<file path="config.mk">
export PLATFORM = asap7
export DESIGN_NAME = branch_resolver
export DESIGN_NICKNAME = d
export VERILOG_FILES = /design/src/rtl/bp_pkg.sv /design/src/rtl/bp_fifo.sv /design/src/rtl/branch_resolver.sv
export SDC_FILE = /design/constraint.sdc
export NUM_CORES = 1
export LEC_CHECK = 0
export ABC_AREA = 0
export BUFFER_PORTS_ARGS = -buffer_cell BUFx2_ASAP7_75t_R
export CORE_UTILIZATION = 35
export CORNER = WC
export CTS_BUF_LIST = BUFx4_ASAP7_75t_R
export DETAILED_ROUTE_END_ITERATION = 7
export GPL_TIMING_DRIVEN = 0
export PLACE_DENSITY = 0.63
export SETUP_SLACK_MARGIN = 40.0
export SLEW_MARGIN = 20
export SYNTH_ARGS = -nofsm -noshare
export SYNTH_HDL_FRONTEND = slang
export SYNTH_HIERARCHICAL = 1
export SYNTH_MINIMUM_KEEP_SIZE = 0
export SYNTH_SLANG_ARGS = --single-unit
export TNS_END_PERCENT = 1
</file>
<file path="constraint.sdc">
# times in ps, capacitances in fF
create_clock -name clk -period 847 [get_ports clk]
set_input_delay 169.4 -clock clk [delete_from_list [all_inputs] [get_ports clk]]
set_output_delay 169.4 -clock clk [all_outputs]
set_load 5 [all_outputs]
</file>
<file path="src/rtl/bp_pkg.sv">
`default_nettype none
// ============================================================================
// Module      : bp_pkg
// Description : Shared defaults and queue-entry type for the branch
//               predictor / resolver pair.
// Revision    : 1.0 - initial release
// ============================================================================
package bp_pkg;

  // Default global-history width; must match the predictor GHR.
  localparam int BP_GHR_W = 3;

  // Default number of in-flight branches tracked by the resolver.
  localparam int BP_DEPTH = 4;

  // One in-flight prediction: predicted direction plus the history that
  // indexed the PHT when the prediction was made.
  typedef struct packed {
    logic                taken;
    logic [BP_GHR_W-1:0] ghr;
  } bp_entry_t;

endpackage : bp_pkg
`default_nettype wire

</file>
<file path="src/rtl/bp_fifo.sv">
`default_nettype none
// ============================================================================
// Module      : bp_fifo
// Description : Synchronous first-word-fall-through queue with a flush input.
//               Flush empties the queue and wins over a same-edge push.
// Revision    : 1.0 - initial release
// ============================================================================
module bp_fifo
  import bp_pkg::*;
#(
  parameter int WIDTH = BP_GHR_W + 1,
  parameter int DEPTH = BP_DEPTH
) (
  input  logic                       clk,
  input  logic                       reset,
  input  logic                       flush,
  input  logic                       push,
  input  logic [WIDTH-1:0]           din,
  input  logic                       pop,
  output logic [WIDTH-1:0]           dout,
  output logic                       full,
  output logic                       empty,
  output logic [$clog2(DEPTH):0]     count
);

  localparam int PTR_W = $clog2(DEPTH);
  localparam int CNT_W = PTR_W + 1;

  logic [WIDTH-1:0] mem_q [DEPTH];
  logic [WIDTH-1:0] mem_d [DEPTH];
  logic [PTR_W-1:0] head_q, head_d;
  logic [PTR_W-1:0] tail_q, tail_d;
  logic [CNT_W-1:0] count_q, count_d;
  logic             do_push;
  logic             do_pop;

  assign full    = (count_q == CNT_W'(DEPTH));
  assign empty   = (count_q == '0);
  assign count   = count_q;
  assign dout    = mem_q[head_q];
  assign do_push = push && !full;
  assign do_pop  = pop && !empty;

  // Next-state for pointers, count and storage; pointers wrap naturally
  // because DEPTH is a power of two.
  always_comb begin
    mem_d   = mem_q;
    head_d  = head_q;
    tail_d  = tail_q;
    count_d = count_q;
    if (flush) begin
      head_d  = '0;
      tail_d  = '0;
      count_d = '0;
    end else begin
      if (do_push) begin
        mem_d[tail_q] = din;
        tail_d        = tail_q + PTR_W'(1);
      end
      if (do_pop) begin
        head_d = head_q + PTR_W'(1);
      end
      case ({do_push, do_pop})
        2'b10:   count_d = count_q + CNT_W'(1);
        2'b01:   count_d = count_q - CNT_W'(1);
        default: count_d = count_q;
      endcase
    end
  end

  // Pointer and count state; cleared by the active-low synchronous reset.
  always_ff @(posedge clk) begin
    if (!reset) begin
      head_q  <= '0;
      tail_q  <= '0;
      count_q <= '0;
    end else begin
      head_q  <= head_d;
      tail_q  <= tail_d;
      count_q <= count_d;
    end
  end

  // Entry storage; contents are don't-care while count is zero.
  always_ff @(posedge clk) begin
    mem_q <= mem_d;
  end

endmodule : bp_fifo
`default_nettype wire

</file>
<file path="src/rtl/branch_resolver.sv">
`default_nettype none
// ============================================================================
// Module      : branch_resolver
// Description : Tracks in-flight branch predictions, compares each against
//               its resolved outcome, drives predictor updates, flags
//               mispredicts with a corrected history and counts them.
// Revision    : 1.0 - initial release
// ============================================================================
module branch_resolver
  import bp_pkg::*;
#(
  parameter int GHR_W = BP_GHR_W,
  parameter int DEPTH = BP_DEPTH
) (
  input  logic                   clk,
  input  logic                   reset,
  input  logic                   pred_valid,
  input  logic                   pred_taken,
  input  logic [GHR_W-1:0]       pred_ghr,
  output logic                   pred_ready,
  input  logic                   res_valid,
  input  logic                   res_taken,
  output logic                   res_ready,
  output logic                   upd_en,
  output logic                   upd_bit,
  output logic                   mispredict,
  output logic [GHR_W-1:0]       restore_ghr,
  output logic [$clog2(DEPTH):0] occupancy,
  output logic [7:0]             mispred_cnt
);

  logic             full;
  logic             empty;
  logic [GHR_W:0]   head_entry;
  logic             head_taken;
  logic [GHR_W-1:0] head_ghr;
  logic             push;
  logic             pop;
  logic             wrong;

  logic             upd_en_q, upd_en_d;
  logic             upd_bit_q, upd_bit_d;
  logic             mispredict_q, mispredict_d;
  logic [GHR_W-1:0] restore_ghr_q, restore_ghr_d;
  logic [7:0]       mispred_cnt_q, mispred_cnt_d;

  assign pred_ready = !full;
  assign res_ready  = !empty;
  assign push       = pred_valid && pred_ready;
  assign pop        = res_valid && res_ready;
  assign head_taken = head_entry[GHR_W];
  assign head_ghr   = head_entry[GHR_W-1:0];
  // A wrong resolution flushes the queue on the same edge, so any push
  // arriving alongside it belongs to the wrong path and is dropped.
  assign wrong      = pop && (res_taken != head_taken);

  bp_fifo #(
    .WIDTH (GHR_W + 1),
    .DEPTH (DEPTH)
  ) u_fifo (
    .clk   (clk),
    .reset (reset),
    .flush (wrong),
    .push  (push),
    .din   ({pred_taken, pred_ghr}),
    .pop   (pop),
    .dout  (head_entry),
    .full  (full),
    .empty (empty),
    .count (occupancy)
  );

  // Outcome pulses for the cycle after a pop, corrected history and the
  // saturating mispredict counter.
  always_comb begin
    upd_en_d      = pop;
    upd_bit_d     = pop ? res_taken : upd_bit_q;
    mispredict_d  = wrong;
    restore_ghr_d = restore_ghr_q;
    if (pop) begin
      restore_ghr_d = (head_ghr << 1) | GHR_W'(res_taken);
    end
    mispred_cnt_d = mispred_cnt_q;
    if (wrong && (mispred_cnt_q != 8'hFF)) begin
      mispred_cnt_d = mispred_cnt_q + 8'd1;
    end
  end

  // Registered outputs, cleared by the active-low synchronous reset.
  always_ff @(posedge clk) begin
    if (!reset) begin
      upd_en_q      <= 1'b0;
      upd_bit_q     <= 1'b0;
      mispredict_q  <= 1'b0;
      restore_ghr_q <= '0;
      mispred_cnt_q <= '0;
    end else begin
      upd_en_q      <= upd_en_d;
      upd_bit_q     <= upd_bit_d;
      mispredict_q  <= mispredict_d;
      restore_ghr_q <= restore_ghr_d;
      mispred_cnt_q <= mispred_cnt_d;
    end
  end

  assign upd_en      = upd_en_q;
  assign upd_bit     = upd_bit_q;
  assign mispredict  = mispredict_q;
  assign restore_ghr = restore_ghr_q;
  assign mispred_cnt = mispred_cnt_q;

endmodule : branch_resolver
`default_nettype wire

</file>
=== Word-level counts from Yosys, hierarchy flattened ===
Index checks and enable logic that the tools add are counted.

* Flip-flop bits (word level): 37
* Input bits: 9
* Output and inout bits: 19
* Logic and storage cells: 50

* Add/subtract/negate cells: 5
* Order comparisons: 3
* Eq/ne operators: 5
* Muxes and demuxes: 7
* Bitwise gates (word level): 5
* Reduce and logical (&&, ||, !) cells: 13

{| class="wikitable"
|+ Operators by type and width
! kind !! count
|-
| bitwise mux 16 bit || 1
|-
| 2-to-1 mux 4 bit || 3
|-
| adder 8 x 1 -> 8 bit, second input constant || 1
|-
| binary-select mux 4 bit (select 2 bit) || 1
|-
| demux 4 bit (select 2 bit) || 1
|-
| != test 8 bit, second input constant || 1
|-
| logical AND 1 bit || 7
|-
| greater-or-equal comparator 3 bit, second input constant || 2
|-
| NOT 2 -> 3 bit || 2
|-
| one-hot mux 3 bit (2 select lines) || 1
|-
| adder 2 x 1 -> 2 bit, second input constant || 2
|-
| adder 3 x 1 -> 3 bit, second input constant || 1
|-
| == test 3 bit, second input constant || 1
|-
| zero test 3 bit || 1
|-
| less-than comparator 3 x 1 -> 1 bit, second input constant || 1
|-
| bitwise OR 3 x 1 -> 3 bit || 1
|-
| subtractor 3 x 1 -> 3 bit, second input constant || 1
|-
| == test 2 x 1 -> 1 bit, second input constant || 1
|-
| == test 2 bit, second input constant || 1
|-
| zero test 1 bit || 2
|-
| NOT 1 bit || 2
|-
| AND reduction 2 bit || 1
|-
| nonzero test 2 bit || 1
|-
| OR reduction 2 bit || 1
|-
| != test 1 bit || 1
|}

=== Depth between registers and ports, before layout ===
Gate-level depths: netlist of run 1.

* Depth in word-level cells: 8
* Gate-level depth with buffers: 12

=== By module ===
The synthesis of run 1 kept the hierarchy.

{| class="wikitable"
|+ By module, submodules not included
! module !! times used !! cells an instance !! area an instance (um2) !! sequential area each (um2)
|-
| bp_fifo || 1 || 150 || 18.006 || 6.707
|-
| branch_resolver || 1 || 86 || 10.250 || 3.791
|}

=== Worst setup path before layout of run 1 ===
No wires, ideal clock.

* Path type: reg2reg
* Start point: register u_fifo.head_q[0]
* End point: register u_fifo/mem_q[0] (netlist name)
* Setup time: 28.8 ps
* Arrival time: 553.3 ps
* Path slack: 264.9 ps
* Cell stages (with the launch flop): 13
* Path buffers: 4
* Clock period less this slack: 582.1 ps
* Cell sequence: DFFHQNx1 > BUFx2 > BUFx3 > OA211x2 > AO21x1 > XOR2x2 > AND3x1 > BUFx2 > NOR3x1 > OA211x2 > BUFx3 > NOR2x1 > AO21x1

* Cells in the longest elaborated chain, start to end: 8

{| class="wikitable"
|+ RTL lines
! element !! RTL line !! source
|-
| start, declared || bp_fifo.sv:31 || <nowiki>logic [PTR_W-1:0] head_q, head_d;</nowiki>
|-
| start signal, assigned || bp_fifo.sv:74 || <nowiki>head_q <= '0;</nowiki>
|-
| start signal, assigned || bp_fifo.sv:78 || <nowiki>head_q <= head_d;</nowiki>
|-
| NOT 2 -> 3 bit (not written as such) || bp_fifo.sv:40 || <nowiki>assign dout = mem_q[head_q];</nowiki>
|-
| binary-select mux 4 bit (select 2 bit) || bp_fifo.sv:40 ||
|-
| 2-to-1 mux 4 bit (not written as such) (2 in series) || bp_fifo.sv:40 ||
|-
| via head_entry[3] || branch_resolver.sv:34 || <nowiki>logic [GHR_W:0] head_entry;</nowiki>
|-
| != test 1 bit || branch_resolver.sv:55 || <nowiki>assign wrong = pop && (res_taken != head_taken);</nowiki>
|-
| logical AND 1 bit || branch_resolver.sv:55 ||
|-
| via mispredict_d || branch_resolver.sv:43 || <nowiki>logic mispredict_q, mispredict_d;</nowiki>
|-
| NOT 1 bit (no source line) || - ||
|-
| AND reduction 2 bit (no source line) || - ||
|-
| end signal, assigned || bp_fifo.sv:86 || <nowiki>mem_q <= mem_d;</nowiki>
|-
| end, declared || bp_fifo.sv:29 || <nowiki>logic [WIDTH-1:0] mem_q [DEPTH];</nowiki>
|}

The timed path passes the listed nets, and every way through them passes these cells. The select of a mux whose other input is x is not followed.
A chain may end at the register's enable or synchronous reset.

=== Worst setup path after layout of run 1 ===
Ends and elaborated chain as after synthesis.

==> results.py, run 1 <==
metrics = {
    "run_status": {
        "status": "finished clean",
    },
    "place": {
        "io_buffers": 26,
        "dp_hpwl_um": 338,
        "routabilityCongestion": 0.499,
    },
    "setup_path": {
        "crit_required_ps": 905,
        "end_kind": "flip-flop",
        "crit_type": "flip-flop to flip-flop",
        "rrSetupSlack_ps": 246,
        "ff2ff_path_depth": 12,
        "crit_fanout": 8,
        "r2r_start": "u_fifo/head_q[0]$_SDFFE_PP0P_",
        "r2r-end": "u_fifo/mem_q[0]$_DFFE_PP_",
        "worstSetupStartpointType": "flip-flop",
        "worst_ep_arrival_time_ps": 659,
    },
    "run": {
        "maxCapViolations": 0,
    },
    "clock_network": {
        "cts_hold_buf": 0,
        "cts_buffer_depth": 2,
        "cts_tree": "built",
        "cts.sinks": 32,
        "cts.repair.resized": 0,
        "clockRootBuffer": "BUFx4",
        "htreeDepth": 2,
        "post-cts-setup-buffer-count": 0,
        "clkTransAtPathRegs_ps": 31,
        "cts_buffers": 5,
        "clk_latency_ps": 78,
    },
    "finish": {
        "area_growth_pct": 16.8,
        "nNetsFinal": 257,
        "seqCellArea_um2": 9.33,
        "drive_gt1_frac": 0.343,
        "multi_input_area_um2": 12.7,
        "fillers": 381,
        "diodes": 0,
    },
    "route": {
        "drtAntennaViolNets": 0,
        "via_per_inst": 5.72,
        "routed_wl_um": 434,
        "initialDrtViolationCount": 34,
        "firstDrtPassIters": 3,
        "wl_per_cell_um": 1.40,
        "vias": 1773,
        "drc": 0,
    },
    "floorplan": {
        "io_pins": 28,
        "placementRows": 31,
        "core-area_um2": 71.4,
        "dieHeight_um": 10.6,
        "die_w_um": 10.6,
        "dieArea_um2": 112,
        "start_util": 0.360,
    },
    "timing": {
        "clock.fmax_ghz": 1.66,
        "fin_crit_ps": 601,
        "slew_headroom": 0.714,
        "finalCritPeriodShare": 0.710,
        "rsz0062_at_grt": "no",
        "finClkSkew_ps": 4.34,
        "whs_ps": 95.0,
        "worstMarginPinSlew_ps": 91.5,
        "setup_viol": 0,
        "tns_ps": 0,
        "drv_slew": 0,
        "finalHoldViolations": 0,
    },
    "global_routing": {
        "grt_pass1_vias": 1637,
        "gr-total-overflow": 0,
        "grt_pass1_wl_um": 702,
        "grt_start_max_net_pins": 11,
        "grtUsageTotal": 0.0492,
    },
    "synth": {
        "yosys_warnings": 33,
        "synthCells": 215,
        "syn_nets": 224,
        "avgSynthCellArea_um2": 0.120,
        "synth_area_um2": 25.7,
    },
    "worst_hold_path": {
        "holdPathEnd": "mispred_cnt[6]$_SDFFE_PN0P_",
        "hold_depth": 1,
        "hold_class": "flip-flop to flip-flop",
        "hold_start": "mispred_cnt[6]$_SDFFE_PN0P_",
    },
    "power_and_ir_drop": {
        "power_leakage_nw": 381,
        "vdd_ir_drop_max_uv": 820,
        "power_density_nw_per_um2": 3700,
        "power_w": 0.000111,
    },
}
layout by cell type, fill, tap and decap left out, types with 2 or more instances in the layout:
cell type and count:
INVx2 4, OR3x1 16, OR4x1 4, OA21x2 6, NAND2x1 8, DFFHQNx1 32
BUFx6f 6, OAI21x1 3, NOR2x1 11, NOR3x1 2, AND3x1 19, INVx1 34
XNOR2x2 3, OA211x2 9, AO21x1 22, AND4x1 5, BUFx2 35, BUFx3 4
AND5x1 2, AND2x2 6, XOR2x2 2, BUFx4 5
routing by layer:
layer  wire (um)  vias up  share of wire  track usage
M2           191      927           0.44        0.111
M7             0        -              0            0
M5            11        0          0.025       0.0179
M3           202       57           0.47       0.0908
M4            28       16          0.065       0.0215
M6             0        0              0            0
M1             -      773              -            -
through the flow:
step / util / cells / instance area, um2 / setup slack [ps]
2_1_floorplan: - / 215 / 25.7 / 278
3_3_place_gp: 0.412 / 303 / 29.4 / 245
3_5_place_dp: 0.412 / 303 / 29.4 / 245
4_1_cts: 0.421 / 310 / 30.1 / 243
5_1_grt: 0.421 / 310 / 30.1 / 230
6_report: 0.421 / 310 / 30.1 / 246
worst max-delay path by stage:
stage                                   from                         to  depth (start not counted)  slack (ps)
2_1_floorplan  u_fifo/head_q[0]$_SDFFE_PP0P_  u_fifo/mem_q[0]$_DFFE_PP_                         12         278
3_3_place_gp   u_fifo/head_q[0]$_SDFFE_PP0P_  u_fifo/mem_q[3]$_DFFE_PP_                         12         245
3_5_place_dp   u_fifo/head_q[0]$_SDFFE_PP0P_  u_fifo/mem_q[0]$_DFFE_PP_                         12         245
4_1_cts        u_fifo/head_q[0]$_SDFFE_PP0P_  u_fifo/mem_q[0]$_DFFE_PP_                         12         243
5_1_grt        u_fifo/head_q[0]$_SDFFE_PP0P_  u_fifo/mem_q[1]$_DFFE_PP_                         12         230
6_report       u_fifo/head_q[0]$_SDFFE_PP0P_  u_fifo/mem_q[0]$_DFFE_PP_                         12         246
where the power goes:
group          internal [W]  switching (W)  leakage (nW)
Sequential        0.0000488     0.00000417          89.3
Clock            0.00000882      0.0000115          9.67
Combinational     0.0000190      0.0000187           282
Total             0.0000766      0.0000344           381
final cells by class:
class                   instances  area share
plain buffers                  20      0.0664
clock buffers                   5      0.0170
clock inverters                 2     0.00388
inverters                      37      0.0563
multi-input cells             126       0.423
flip-flops and latches         32       0.310
well taps                      62      0.0601
repair buffers                 26      0.0630
sequential cells by signal (all words and copies together) (netlist names):
| name | count |
|---|---|
| u_fifo/mem_q | 12 |
| mispred_cnt | 8 |
| restore_ghr | 3 |
| u_fifo/count | 3 |
| u_fifo/head_q | 2 |
| u_fifo/tail_q | 2 |
| mispredict | 1 |
| upd_en | 1 |
critical path: stages (launching register included):
cell	delay [ps]
DFFHQNx1	76
BUFx2	52
BUFx3	47
OA211x2	51
AO21x1	42
XOR2x2	65
AND3x1	39
BUFx2	43
NOR3x1	29
OA211x2	58
BUFx3	38
NOR2x1	17
AO21x1	25
No activity file was read; power rests on OpenSTA's default activity.
==> run 2: changes to the inputs <==
==> constraint.sdc (replaced) <==
# times in ps, capacitances in fF
create_clock -name clk -period 560 [get_ports clk]
set_input_delay 112 -clock clk [delete_from_list [all_inputs] [get_ports clk]]
set_output_delay 112 -clock clk [all_outputs]
set_load 5 [all_outputs]
==> run 2 against run 1 <==
Clock power is 53% higher. Global-route usage increased by 0.27 points. Count of clock-buffer cells in the layout unchanged. Routed wire length up 4.1%. Die area is the same. Critical endpoint unchanged. Largest power group unchanged.
==> results.py, run 2 (synthesized netlist as in run 1, its figures left out) <==
metrics = {
    "floorplan": {
        "dieArea_um2": 112,
        "core-area_um2": 71.4,
        "io_pins": 28,
        "start_util": 0.360,
        "die_w_um": 10.6,
        "dieHeight_um": 10.6,
        "placementRows": 31,
    },
    "power_and_ir_drop": {
        "power_leakage_nw": 408,
        "power_density_nw_per_um2": 5550,
        "vdd_ir_drop_max_uv": 1520,
    },
    "timing": {
        "fin_crit_ps": 527,
        "finalCritPeriodShare": 0.941,
        "worstMarginPinSlew_ps": 91.9,
        "clock.fmax_ghz": 1.90,
        "finalHoldViolations": 0,
        "slew_headroom": 0.713,
        "whs_ps": 73.1,
        "rsz0062_at_grt": "yes",
        "tns_ps": 0,
        "drv_slew": 0,
        "setup_viol": 0,
        "finClkSkew_ps": 4.44,
    },
    "global_routing": {
        "grt_pass1_wl_um": 736,
        "grt_start_max_net_pins": 11,
        "grtUsageTotal": 0.0519,
        "gr-total-overflow": 0,
        "grt_pass1_vias": 1654,
    },
    "route": {
        "initialDrtViolationCount": 21,
        "drtAntennaViolNets": 0,
        "wl_per_cell_um": 1.42,
        "via_per_inst": 5.87,
        "wirelength_m2_um": 192,
        "wl_m4_um": 35,
        "wl_m3_um": 212,
        "drc": 0,
        "routed_wl_um": 452,
        "firstDrtPassIters": 2,
        "vias": 1872,
    },
    "clock_network": {
        "clkTransAtPathRegs_ps": 30,
        "cts_tree": "built",
        "htreeDepth": 2,
        "cts.sinks": 32,
        "cts_hold_buf": 0,
        "cts_buffers": 5,
        "clockRootBuffer": "BUFx4",
        "cts_buffer_depth": 2,
        "clk_latency_ps": 78,
    },
    "finish": {
        "area_growth_pct": 20.8,
        "diodes": 0,
        "drive_gt1_frac": 0.366,
        "layout_commonest_cell": "BUFx2",
        "design_area_um2": 31.1,
        "nNetsFinal": 266,
        "final_cell_mix": "BUFx2 (41), INVx1 (34), DFFHQNx1 (32)",
        "largest_reg_flops": 12,
        "regMostFlops": "u_fifo/mem_q",
    },
    "setup_path": {
        "r2r_start": "u_fifo/head_q[0]$_SDFFE_PP0P_",
        "end_kind": "flip-flop",
        "crit_type": "flip-flop to flip-flop",
        "startpoint": "u_fifo/head_q[0]$_SDFFE_PP0P_",
        "worst_ep_arrival_time_ps": 586,
        "crit_fanout": 6,
        "worstSetupStartpointType": "flip-flop",
        "crit_required_ps": 619,
    },
    "place": {
        "placed_area_um2": 29.6,
        "routabilityCongestion": 0.499,
        "io_buffers": 26,
        "dp_hpwl_um": 336,
    },
    "run": {
        "maxCapViolations": 0,
    },
    "worst_hold_path": {
        "hold_class": "input port to flip-flop",
        "hold_start": "pred_ghr[0]",
    },
    "run_status": {
        "status": "finished clean",
    },
}
==> run 2: cell types whose count changed in the layout (fill, tap and decap cells not counted) <==
cell	delta
BUFx4f	+1
BUFx3	-1
BUFx12f	+1
BUFx6f	+2
BUFx2	+6
==> run 2: cell type report <==
class	instances	area (um2)
plain buffers	20	2.32
clock buffers	5	0.510
clock inverters	2	0.117
fillers	374	40.3
inverters	37	1.69
multi-input cells	126	12.7
flip-flops and latches	32	9.33
well taps	62	1.81
repair buffers	35	2.60
==> run 2: path summary, 6_finish.rpt <==
path	end	cells after the start	slack, ps
max reg2reg	u_fifo/mem_q[0]$_DFFE_PP_	12	33
min	u_fifo/mem_q[0]$_DFFE_PP_	2	73
max	u_fifo/mem_q[0]$_DFFE_PP_	12	33
min reg2reg	mispred_cnt[6]$_SDFFE_PN0P_	1	97
==> run 2: timing repair <==
item	4_1_cts	5_1_grt
setup buffers	8	1
gates resized for setup	1	1
pin swaps	3	3
gates cloned	0	0
endpoints found under the setup margin	10	4
==> run 2: per-stage QoR <==
| stage | power [W] | utilization | std cells | setup slack, ps |
|---|---|---|---|---|
| 2_1_floorplan | 0.000132 | - | 215 | 24.8 |
| 3_3_place_gp | 0.000140 | 0.415 | 303 | 0.0851 |
| 3_5_place_dp | 0.000140 | 0.415 | 303 | 0.984 |
| 4_1_cts | 0.000173 | 0.434 | 318 | 35.5 |
| 5_1_grt | 0.000178 | 0.435 | 319 | 21.1 |
| 6_report | 0.000173 | 0.435 | 319 | 32.9 |
==> run 2: routing by layer <==
metal / vias up / part of all wire / GRT usage
M1: 790 / - / -
M2: 993 / 0.42 / 0.123
M3: 74 / 0.47 / 0.0936
M4: 15 / 0.077 / 0.0197
M5: 0 / 0.027 / 0.0182
M6: 0 / 0 / 0
M7: - / 0 / 0
==> run 2: power by group <==
group | internal (W) | switching, W
combinational | 0.0000315 | 0.0000294
clock | 0.0000133 | 0.0000177
sequential | 0.0000738 | 0.00000635
total | 0.000119 | 0.0000535
==> run 2: worst max-delay path, stage by stage (launching register included) <==
cell and delay, ps:
DFFHQNx1 84, BUFx6f 38, BUFx12f 26, OA211x2 46, AO21x1 40, XOR2x2 52, AND3x1 36, BUFx3 32
NOR3x1 17, OA211x2 62, BUFx6f 32, NOR2x1 15, AO21x1 25
==> run 3: changes to the inputs <==
--- a/config.mk
+++ b/config.mk
@@ -7,12 +7,14 @@
 export LEC_CHECK = 0
 export ABC_AREA = 0
 export BUFFER_PORTS_ARGS = -buffer_cell BUFx2_ASAP7_75t_R
+export CELL_PAD_IN_SITES_DETAIL_PLACEMENT = 1
+export CELL_PAD_IN_SITES_GLOBAL_PLACEMENT = 2
 export CORE_UTILIZATION = 35
 export CORNER = WC
 export CTS_BUF_LIST = BUFx4_ASAP7_75t_R
 export DETAILED_ROUTE_END_ITERATION = 7
 export GPL_TIMING_DRIVEN = 0
-export PLACE_DENSITY = 0.63
+export PLACE_DENSITY = 0.85
 export SETUP_SLACK_MARGIN = 40.0
 export SLEW_MARGIN = 20
 export SYNTH_ARGS = -nofsm -noshare
==> run 3 against run 2 <==
Routed wire length up 9.3%. Maximum frequency up 1.1%. Utilization up 0.18 points. Register-to-register slack better by 6 ps. Non-clock buffer count up 1. Cell count up 0.63%. Largest power group unchanged. Combinational power down 0.7%. Highest routed layer unchanged. Hold slack worse by 4.0 ps.
==> results.py, run 3 (synthesized netlist as in run 1, its figures left out) <==
metrics = {
    "setup_path": {
        "end_kind": "flip-flop",
        "crit_type": "flip-flop to flip-flop",
        "crit_fanout": 4,
        "r2r_start": "u_fifo/head_q[0]$_SDFFE_PP0P_",
        "worstPathCellList": "BUFx6f > BUFx12f > OA211x2 > AO21x1 > XOR2x2 > AND3x1 > BUFx3 > BUFx3 > OR3x1 > NOR2x1 > OA21x2",
        "crit_top_cell": "BUFx3",
        "slowest_delay_ps": 85,
        "path_depth": 11,
        "crit_required_ps": 625,
        "crit_path_top_delay_cell": "DFFHQNx1",
        "ff2ff_path_depth": 11,
        "worst_ep_arrival_time_ps": 586,
        "crit_buf_inv": 4,
        "worstSetupStartpointType": "flip-flop",
        "r2r-end": "u_fifo/mem_q[5]$_DFFE_PP_",
        "path_delay_family": "buffers and inverters",
        "rrSetupSlack_ps": 39,
    },
    "timing": {
        "rsz0062_at_grt": "yes",
        "finalCritPeriodShare": 0.931,
        "finalHoldViolations": 0,
        "worstMarginPinSlew_ps": 93.6,
        "slew_headroom": 0.707,
        "whs_ps": 69.1,
        "worst_slack_ps": 38.8,
        "drv_slew": 0,
        "setup_viol": 0,
        "fin_crit_ps": 521,
        "finClkSkew_ps": 4.70,
        "clock.fmax_ghz": 1.92,
    },
    "place": {
        "placed_area_um2": 29.6,
        "place_inst": 303,
        "routabilityCongestion": 0.520,
        "io_buffers": 26,
        "dp_hpwl_um": 372,
        "place_ws_ps": -3.90,
    },
    "clock_network": {
        "clk_latency_ps": 79,
        "clkTransAtPathRegs_ps": 33,
        "cts_buffers": 5,
        "htreeDepth": 2,
        "clockRootBuffer": "BUFx4",
        "cts_tree": "built",
        "cts_hold_buf": 0,
        "cts.sinks": 32,
        "cts_buffer_depth": 2,
    },
    "floorplan": {
        "start_util": 0.360,
        "core-area_um2": 71.4,
        "placementRows": 31,
        "dieHeight_um": 10.6,
        "dieArea_um2": 112,
        "io_pins": 28,
        "die_w_um": 10.6,
    },
    "worst_hold_path": {
        "hold_class": "input port to flip-flop",
        "hold_depth": 2,
        "holdPathEnd": "u_fifo/mem_q[0]$_DFFE_PP_",
        "hold_start": "pred_ghr[0]",
    },
    "route": {
        "drtAntennaViolNets": 0,
        "drc": 0,
        "wl_per_cell_um": 1.54,
        "routed_wl_um": 494,
        "vias": 1885,
        "firstDrtPassIters": 2,
        "via_per_inst": 5.87,
        "initialDrtViolationCount": 34,
    },
    "finish": {
        "largest_reg_flops": 12,
        "regMostFlops": "u_fifo/mem_q",
        "nNetsFinal": 267,
        "final_cell_mix": "BUFx2 (41), INVx1 (34), DFFHQNx1 (32)",
        "drive_gt1_frac": 0.371,
        "design_area_um2": 31.2,
        "diodes": 0,
        "final_util": 0.437,
        "stdcell_count": 321,
        "layout_commonest_cell": "BUFx2",
        "area_growth_pct": 21.3,
    },
    "run_status": {
        "status": "finished clean",
    },
    "power_and_ir_drop": {
        "vdd_ir_drop_max_uv": 1270,
        "power_leakage_nw": 411,
        "power_density_nw_per_um2": 5600,
    },
    "global_routing": {
        "grtUsageTotal": 0.0577,
        "grt_pass1_wl_um": 826,
        "grt_start_max_net_pins": 11,
        "grt_pass1_vias": 1878,
        "gr-total-overflow": 0,
    },
    "run": {
        "maxCapViolations": 0,
    },
}
## run 3: cell count changes in the layout (fill, tap and decap cells not counted), sizes merged
cell,change
INV,+1
BUF,+1
## run 3: timing repair
| action | 4_1_cts | 5_1_grt |
|---|---|---|
| resized for setup | 2 | 0 |
| endpoints found under the setup margin | 12 | 12 |
| pin swaps | 4 | 3 |
| setup buffers | 10 | 0 |
| endpoints found under the hold margin | 0 | 0 |
## run 3: final cells by class
class,count,area [um2]
inverters,37,1.69
repair buffers,36,2.65
well taps,62,1.81
clock inverters,3,0.190
flip-flops and latches,32,9.33
clock buffers,5,0.510
multi-input cells,126,12.7
fillers,518,40.2
plain buffers,20,2.32
## run 3: worst max-delay path by stage
| stage | start | to | slack [ps] |
|---|---|---|---|
| after CTS | u_fifo/head_q[0]$_SDFFE_PP0P_ | u_fifo/mem_q[0]$_DFFE_PP_ | 38 |
| after global routing | u_fifo/head_q[0]$_SDFFE_PP0P_ | u_fifo/mem_q[5]$_DFFE_PP_ | 25 |
| final | u_fifo/head_q[0]$_SDFFE_PP0P_ | u_fifo/mem_q[5]$_DFFE_PP_ | 39 |
| after global placement | u_fifo/head_q[0]$_SDFFE_PP0P_ | u_fifo/mem_q[0]$_DFFE_PP_ | -1 |
| after floorplan | u_fifo/head_q[0]$_SDFFE_PP0P_ | u_fifo/mem_q[0]$_DFFE_PP_ | 25 |
| after detailed placement | u_fifo/head_q[0]$_SDFFE_PP0P_ | u_fifo/mem_q[3]$_DFFE_PP_ | -4 |
## run 3: metrics by stage
| stage | TNS, ps | total power (W) |
|---|---|---|
| 2_1_floorplan | 0 | 0.000132 |
| 3_3_place_gp | -2.24 | 0.000140 |
| 3_5_place_dp | -10.8 | 0.000141 |
| 4_1_cts | 0 | 0.000176 |
| 5_1_grt | 0 | 0.000181 |
| 6_report | 0 | 0.000175 |
## run 3: report_power, final
part	internal (W)	switching, W	leakage (nW)
sequential	0.0000737	0.00000660	89.3
combinational	0.0000313	0.0000292	311
clock	0.0000139	0.0000195	10.7
total	0.000119	0.0000553	411
## run 3: per-layer routing
| metal | wire length (um) | track usage | part of all wire | up-vias |
|---|---|---|---|---|
| M6 | 0 | 0 | 0 | 0 |
| M4 | 27 | 0.0215 | 0.055 | 19 |
| M2 | 209 | 0.120 | 0.42 | 1023 |
| M1 | - | - | - | 793 |
| M5 | 14 | 0.0167 | 0.028 | 0 |
| M7 | 0 | 0 | 0 | - |
| M3 | 242 | 0.121 | 0.49 | 50 |
